## src/rtl/gate_pkg.sv

```systemverilog
// Shared types and constants for the NAND-derived gate self-test sequencer.
// Gate output bit order: {nor, nand, and, or, b_not, a_not}, with a_not at bit 0.
package gate_pkg;

  localparam int GATE_W = 6;

  localparam int A_NOT = 0;
  localparam int B_NOT = 1;
  localparam int OR    = 2;
  localparam int AND   = 3;
  localparam int NAND  = 4;
  localparam int NOR   = 5;

  // Golden outputs, indexed by the vector {a, b}.
  localparam logic [GATE_W-1:0] EXP [4] = '{6'h33, 6'h15, 6'h16, 6'h0C};

  typedef enum logic [2:0] {
    S_IDLE,
    S_APPLY,
    S_SETTLE,
    S_CHECK,
    S_DONE
  } state_e;

endpackage

```

## src/rtl/gate_expect_rom.sv

```systemverilog
// Combinational golden truth table.
// Maps the 2-bit input vector {a, b} to the six expected gate outputs.
module gate_expect_rom
  import gate_pkg::*;
(
  input  logic [1:0]        vec_i,
  output logic [GATE_W-1:0] exp_o
);

  assign exp_o = EXP[vec_i];

endmodule

```

## src/rtl/nand_gate_sweep_ctrl.sv

```systemverilog
// Self-test sequencer: sweeps a/b over all four vectors, waits a settle interval,
// then checks the gate block's outputs against the golden table.
module nand_gate_sweep_ctrl
  import gate_pkg::*;
#(
  parameter int unsigned SETTLE_CYCLES = 2
) (
  input  logic              clk,
  input  logic              rst_n,
  input  logic              start,
  input  logic              abort,
  input  logic [GATE_W-1:0] gate_in,
  output logic              a_out,
  output logic              b_out,
  output logic              busy,
  output logic              done,
  output logic              pass,
  output logic [2:0]        err_count,
  output logic [GATE_W-1:0] fail_mask
);

  localparam logic [3:0] SETTLE_LD = 4'(SETTLE_CYCLES);

  state_e            state_q;
  logic [1:0]        vec_q;
  logic [3:0]        cnt_q;
  logic              a_q, b_q, busy_q, done_q, pass_q;
  logic [2:0]        err_q;
  logic [GATE_W-1:0] mask_q;

  logic [GATE_W-1:0] exp_d;
  logic [GATE_W-1:0] mism_d;

  gate_expect_rom u_rom (
    .vec_i (vec_q),
    .exp_o (exp_d)
  );

  assign mism_d = gate_in ^ exp_d;

  // Abort wins over normal progress everywhere except DONE, which always completes.
  always_ff @(posedge clk or negedge rst_n) begin
    if (!rst_n) begin
      state_q <= S_IDLE;
      vec_q   <= 2'd0;
      cnt_q   <= 4'd0;
      a_q     <= 1'b0;
      b_q     <= 1'b0;
      busy_q  <= 1'b0;
      done_q  <= 1'b0;
      pass_q  <= 1'b0;
      err_q   <= 3'd0;
      mask_q  <= '0;
    end else begin
      done_q <= 1'b0;
      if (abort && (state_q == S_APPLY || state_q == S_SETTLE || state_q == S_CHECK)) begin
        state_q <= S_IDLE;
        busy_q  <= 1'b0;
        a_q     <= 1'b0;
        b_q     <= 1'b0;
      end else begin
        unique case (state_q)
          S_IDLE: begin
            a_q <= 1'b0;
            b_q <= 1'b0;
            if (start && !abort) begin
              state_q <= S_APPLY;
              err_q   <= 3'd0;
              mask_q  <= '0;
              pass_q  <= 1'b0;
              vec_q   <= 2'd0;
            end
          end
          S_APPLY: begin
            a_q     <= vec_q[1];
            b_q     <= vec_q[0];
            busy_q  <= 1'b1;
            cnt_q   <= SETTLE_LD;
            state_q <= (SETTLE_CYCLES == 0) ? S_CHECK : S_SETTLE;
          end
          S_SETTLE: begin
            cnt_q <= cnt_q - 4'd1;
            if (cnt_q <= 4'd1) begin
              state_q <= S_CHECK;
            end
          end
          S_CHECK: begin
            mask_q <= mask_q | mism_d;
            if ((|mism_d) && (err_q < 3'd4)) begin
              err_q <= err_q + 3'd1;
            end
            if (vec_q == 2'd3) begin
              state_q <= S_DONE;
            end else begin
              vec_q   <= vec_q + 2'd1;
              state_q <= S_APPLY;
            end
          end
          S_DONE: begin
            done_q  <= 1'b1;
            pass_q  <= (mask_q == '0);
            busy_q  <= 1'b0;
            a_q     <= 1'b0;
            b_q     <= 1'b0;
            state_q <= S_IDLE;
          end
          default: state_q <= S_IDLE;
        endcase
      end
    end
  end

  assign a_out     = a_q;
  assign b_out     = b_q;
  assign busy      = busy_q;
  assign done      = done_q;
  assign pass      = pass_q;
  assign err_count = err_q;
  assign fail_mask = mask_q;

endmodule
```

## config.mk

```make
export PLATFORM = ihp-sg13g2
export DESIGN_NAME = nand_gate_sweep_ctrl
export DESIGN_NICKNAME = d
export VERILOG_FILES = /design/src/rtl/gate_pkg.sv /design/src/rtl/gate_expect_rom.sv /design/src/rtl/nand_gate_sweep_ctrl.sv
export SDC_FILE = /design/constraint.sdc
export NUM_CORES = 1
export LEC_CHECK = 0
export BUFFER_PORTS_ARGS = -buffer_cell sg13g2_buf_2
export CAP_MARGIN = 20
export CELL_PAD_IN_SITES_DETAIL_PLACEMENT = 1
export CELL_PAD_IN_SITES_GLOBAL_PLACEMENT = 1
export CORE_MARGIN = 20
export CORE_UTILIZATION = 47
export CTS_CLUSTER_SIZE = 5
export DETAILED_ROUTE_END_ITERATION = 10
export PLACE_DENSITY = 0.91
export SLEW_MARGIN = 5
export SYNTH_ARGS = -nofsm -noshare
export SYNTH_HDL_FRONTEND = slang
export SYNTH_SLANG_ARGS = --single-unit
```

## constraint.sdc

```tcl
create_clock -name clk -period 1.9 [get_ports clk]
set_input_delay 0.095 -clock clk [delete_from_list [all_inputs] [get_ports clk]]
set_output_delay 0.095 -clock clk [all_outputs]
set_load 0.05 [all_outputs]
```

==> flow_summary.yaml, run 1 <==
outcome:
  status: "finished clean"
sta:
  drv_slew: 0
  finalClockSkew_ns: 0.00603
  finalHoldViolCount: 0
  period_share_pct: 68.7
  fmax_mhz: 766
  whs_ns: 0.0828
  slew-limit-headroom_pct: 90.8
  rsz0062_at_grt: "no"
  fin_crit_ns: 1.30
  setup_ws_ns: 0.595
  setup_tns_ns: 0
  tightest_slew_ns: 0.232
  fanout_violations: 0
  setup-violations-final: 0
die:
  io-pin-count: 24
  coreArea_um2: 4470
  rows: 17
  die_w_um: 110
  initial_core_util_pct: 51.5
  die_h_um: 110
  die-area_um2: 12100
  tap_cells: 0
setup_path:
  startpoint_type: "flip-flop"
  critPathArrivalTime_ns: 1.37
  r2r_slack_ns: 0.60
  slowest_stage: "dfrbpq_1"
  crit_top_cell: "o21ai_1"
  worstSetupEndpointType: "flip-flop"
  path_cells: "buf_1 > inv_1 > nor3_1 > a221oi_1 > o21ai_1 > a21oi_1 > o21ai_1"
  required_ns: 1.96
  cpPeakStageDelay_ns: 0.22
  crit_type: "flip-flop to flip-flop"
  cp_max_fo: 6
place:
  gp_congestion: 0.503
  hpwlAfterDp_um: 3440
  io_buffers: 23
  pre_cts_slack_ns: 0.642
clock_network:
  cts_tree: "built"
  path_clk_slew_ns: 0.05
  cts.sinks: 23
  root_buffer: "buf_4"
  cts_htree_levels: 2
  post_cts_resized: 0
  cts.path.max_buffers: 2
  cts_setup_buffers: 0
  cts_hold_buf: 0
  clk_latency_ns: 0.20
  cts_buffers: 5
synth:
  syn-cell-area_um2: 2300
  ys_ff_latch: 23
  syn_inst: 142
  syn_avg_cell_area_um2: 16.2
  ys_types: 27
  syn_nets: 152
  ys.flop_type: "dfrbpq_1"
  synth-warning-count: 1
  seq_area_frac_synth_pct: 48.9
cells_and_area:
  multi_input_area_um2: 1020
  nets: 183
  seqCellArea_um2: 1130
  drive_above_1_share_pct: 17.4
  area_delta_synth_final_pct: 9.54
  fill_cells: 320
  antenna_cells: 0
pwr:
  power_mw: 1.25
  power_leakage_nw: 113
  ir_drop_uv: 4820
  powerDensity_nw_per_um2: 495
route:
  routed_via_density: 6.17
  drc: 0
  routed_wirelength_um: 4500
  drtPass1Iterations: 3
  routedWlPerCell_um: 26.2
  via_count: 1061
  antenna_left: 0
  drtIter0Drc: 56
global_routing:
  grt_pass1_vias: 1131
  overflow: 0
  grt_use_total_pct: 5.46
  antenna_found_initial: 0
  grt_max_degree: 9
  grt_pass1_wl_um: 7280
worst_hold_path:
  hold_class: "primary input to flip-flop"
run:
  maxCapViolCount: 0
## critical path, delay by kind of cell (launching register included)
family | cells | cell delay (ns)
and+or+nand+nor | 1 | 0.12
DFF | 1 | 0.22
AOI/OAI and AO/OA | 4 | 0.54
buffers and inverters | 2 | 0.28
## layer usage
metal	GRT usage [%]	vias to the layer above	wire length, um
Metal4	0.0790	0	59
Metal1	-	565	-
Metal2	14.6	487	2530
Metal5	0	-	0
Metal3	8.04	9	1920
## placed cells by master, fill, tap and decap left out
cell and count:
a21o_1 2, a21oi_1 17, a221oi_1 1, a22oi_1 2, and2_1 7, and4_1 1
buf_1 6, buf_2 23, buf_4 5, dfrbpq_1 23, inv_1 9, mux2_1 2
nand2_1 11, nand2b_1 4, nand3_1 5, nand3b_1 2, nor2_1 15, nor2_2 2
nor2b_1 2, nor3_1 4, nor4_1 5, o21ai_1 12, or2_1 3, or3_1 1
or4_1 1, xnor2_1 4, xor2_1 3
## area by class of cell
class	count	share of cell area, %
flip-flops and latches	23	44.7
multi-input cells	106	40.5
repair buffers	29	10.0
clock buffers	5	2.88
inverters	8	1.73
clock inverters	1	0.216
## Yosys cell counts (2+ instances only)
cell type	number	area (um^2)
dfrbpq_1	23	1130
a21oi_1	17	154
nor2_1	15	109
o21ai_1	12	109
nand2_1	11	79.8
inv_1	8	43.5
and2_1	7	63.5
nand3_1	5	45.4
nor4_1	5	54.4
nand2b_1	4	36.3
nor3_1	4	36.3
xnor2_1	4	58.1
or2_1	3	27.2
xor2_1	3	43.5
a21o_1	2	25.4
a22oi_1	2	21.7
buf_2	2	18.1
buf_8	2	47.2
mux2_1	2	36.3
nand3b_1	2	25.4
nor2_2	2	21.8
nor2b_1	2	18.1
## path summary, 6_finish.rpt
check                        startpoint            to  cells past startpoint
max in group asynchronous         rst_n      cnt_q[0]                      3
min in group asynchronous         rst_n  fail_mask[3]                      1
min reg2reg                fail_mask[3]  fail_mask[3]                      2
max                            vec_q[0]  err_count[0]                      7
min                               abort         b_out                      2
max reg2reg                    vec_q[0]  err_count[0]                      7
## cell families after synthesis
group	Yosys count	share of synthesized area, %
and+or+nand+nor	63	24.3
muxes	2	1.58
buffers and inverters	13	6.70
DFF	23	48.9
xor gates and xnor gates	7	4.41
AOI/OAI and AO/OA	34	14.1
## report_power, final
group	switching (mW)	internal (mW)	total [mW]
Sequential	0.0472	0.750	0.797
Clock	0.108	0.0986	0.207
Combinational	0.155	0.0894	0.245
Total	0.310	0.938	1.25
## through the flow
step | cells | util [%] | area [um^2]
2_1_floorplan | 142 | - | 2300
3_3_place_gp | 166 | 54.6 | 2440
3_5_place_dp | 166 | 54.6 | 2440
4_1_cts | 172 | 56.4 | 2520
5_1_grt | 172 | 56.4 | 2520
6_report | 172 | 56.4 | 2520
## sequential cells by signal, indices dropped and copies added (netlist names)
name and flops:
pass 1, a_out 1, state_q 3, vec_q 2
done 1, fail_mask 6, cnt_q 4, b_out 1
err_count 3, busy 1
Note: power is estimated with default switching activity, not from simulation.
==> run 2, diff against run 1 <==
--- a/config.mk
+++ b/config.mk
@@ -10,10 +10,10 @@
 export CELL_PAD_IN_SITES_DETAIL_PLACEMENT = 1
 export CELL_PAD_IN_SITES_GLOBAL_PLACEMENT = 1
 export CORE_MARGIN = 20
-export CORE_UTILIZATION = 47
+export CORE_UTILIZATION = 44
 export CTS_CLUSTER_SIZE = 5
 export DETAILED_ROUTE_END_ITERATION = 10
-export PLACE_DENSITY = 0.91
+export PLACE_DENSITY = 0.86
 export SLEW_MARGIN = 5
 export SYNTH_ARGS = -nofsm -noshare
 export SYNTH_HDL_FRONTEND = slang
==> constraint.sdc (replaced) <==
create_clock -name clk -period 1.25 [get_ports clk]
set_input_delay 0.0625 -clock clk [delete_from_list [all_inputs] [get_ports clk]]
set_output_delay 0.0625 -clock clk [all_outputs]
set_load 0.05 [all_outputs]
==> run 2 against run 1 <==
Effect of this change: design area is 1.2% higher; non-clock buffer count is 4 higher; register-to-register slack worse by 0.53 ns; hold slack worse by 0.023 ns; critical endpoint unchanged; highest routed layer unchanged.
==> flow_summary.yaml, run 2 (synthesis results as in run 1) <==
pwr:
  clkPwrFrac_pct: 16.4
  p_seq_share_pct: 63.7
  p_sw_share_pct: 25.3
  p_int_mw: 1.43
  combPwrFrac_pct: 19.8
  ir_drop_uv: 4490
  power_leakage_nw: 139
  p_sw_mw: 0.484
  powerDensity_nw_per_um2: 750
route:
  drtIter0Drc: 64
  drc: 0
  drtPass1Iterations: 4
  antenna_left: 0
  routed_wirelength_um: 4740
  routedWlPerCell_um: 26.9
  via_count: 1113
  routed_via_density: 6.32
worst_hold_path:
  min-delay-start: "abort"
  hold_depth: 2
  hold_class: "primary input to flip-flop"
  holdPathEnd: "a_out"
sta:
  fin_crit_ns: 1.19
  finalClockSkew_ns: 0.00226
  setup_ws_ns: 0.0610
  tightest_slew_ns: 0.228
  setup-violations-final: 0
  fmax_mhz: 841
  slew-limit-headroom_pct: 90.9
  fanout_violations: 0
  period_share_pct: 95.1
  finalHoldViolCount: 0
  drv_slew: 0
die:
  io-pin-count: 24
  tap_cells: 0
  die-area_um2: 12600
  coreArea_um2: 4900
  die_h_um: 112
  die_w_um: 112
  initial_core_util_pct: 47.0
  rows: 18
clock_network:
  post_cts_resized: 0
  cts.sinks: 23
  cts.path.max_buffers: 2
  cts_hold_buf: 0
  cts_htree_levels: 2
  cts_buffers: 5
  cts_setup_buffers: 0
  clk_latency_ns: 0.20
  cts_tree: "built"
  root_buffer: "buf_4"
  path_clk_slew_ns: 0.05
setup_path:
  startpoint_type: "flip-flop"
  required_ns: 1.32
  cp_max_fo: 7
  critPathArrivalTime_ns: 1.26
  crit_type: "flip-flop to flip-flop"
  r2r-end: "err_count[0]"
  r2r_slack_ns: 0.06
  reg2reg_from: "vec_q[0]"
  r2r_cells: 7
  worstSetupEndpointType: "flip-flop"
cells_and_area:
  nets: 187
  final_common_cell: "buf_2"
  largest_reg_flops: 6
  antenna_cells: 0
  drive_above_1_share_pct: 17.6
  layout_common_cells: "buf_2, dfrbpq_1, a21oi_1"
  utilization_pct: 52.1
  area_delta_synth_final_pct: 10.9
global_routing:
  grt_use_total_pct: 5.51
  overflow: 0
  grt_pass1_vias: 1197
  grt_pass1_wl_um: 7610
  antenna_found_initial: 0
  grt_max_degree: 9
place:
  io_buffers: 23
  hpwlAfterDp_um: 3700
  pre_cts_slack_ns: 0.0926
  gp_congestion: 0.484
run:
  maxCapViolCount: 0
outcome:
  status: "finished clean"
run 2: critical path: stages, from the launching register on:
cell	delay, ns
dfrbpq_1	0.27
inv_1	0.12
nor4_1	0.19
nor3_1	0.08
o21ai_1	0.10
buf_2	0.11
a21oi_1	0.09
o21ai_1	0.10
run 2: per-layer routing:
metal   up-vias  GRT usage, %  wire length (um)
Metal5        -             0                 0
Metal4        0        0.0778                73
Metal3       20          7.88              1900
Metal2      519          15.1              2770
Metal1      574             -                 -
run 2: per-stage QoR:
stage               std cells  power [mW]  instance area [um^2]  TNS (ns)  hold slack (ns)
floorplan                 142        1.50                  2300         0            0.144
global placement          169        1.58                  2470         0            0.261
detailed placement        169        1.61                  2470         0            0.262
CTS                       175        1.92                  2540         0           0.0553
global route              176        2.00                  2550   -0.0239           0.0624
finish                    176        1.91                  2550         0           0.0594
run 2: power groups by stage:
stage | combinational (mW) | clock [mW] | sequential (mW)
finish | 0.380 | 0.315 | 1.22
global route | 0.418 | 0.347 | 1.23
CTS | 0.382 | 0.320 | 1.22
detailed placement | 0.379 | 0 | 1.23
global placement | 0.360 | 0 | 1.22
floorplan | 0.218 | 0 | 1.28
run 2: worst max-delay path by stage:
stage,to,startpoint,slack [ns],depth (start not counted)
6_report,err_count[0],vec_q[0],0.06,7
5_1_grt,err_count[0],vec_q[0],-0.02,7
4_1_cts,err_count[0],vec_q[0],0.08,6
3_5_place_dp,err_count[0],vec_q[1],0.09,6
3_3_place_gp,err_count[1],vec_q[0],0.16,6
2_1_floorplan,err_count[2],state_q[0],0.19,8
run 2: area by class of cell:
class,count,area (um^2)
multi-input cells,106,1020
clock inverters,1,5.44
repair buffers,33,283
clock buffers,5,72.6
inverters,8,43.5
flip-flops and latches,23,1130
fillers,356,2350
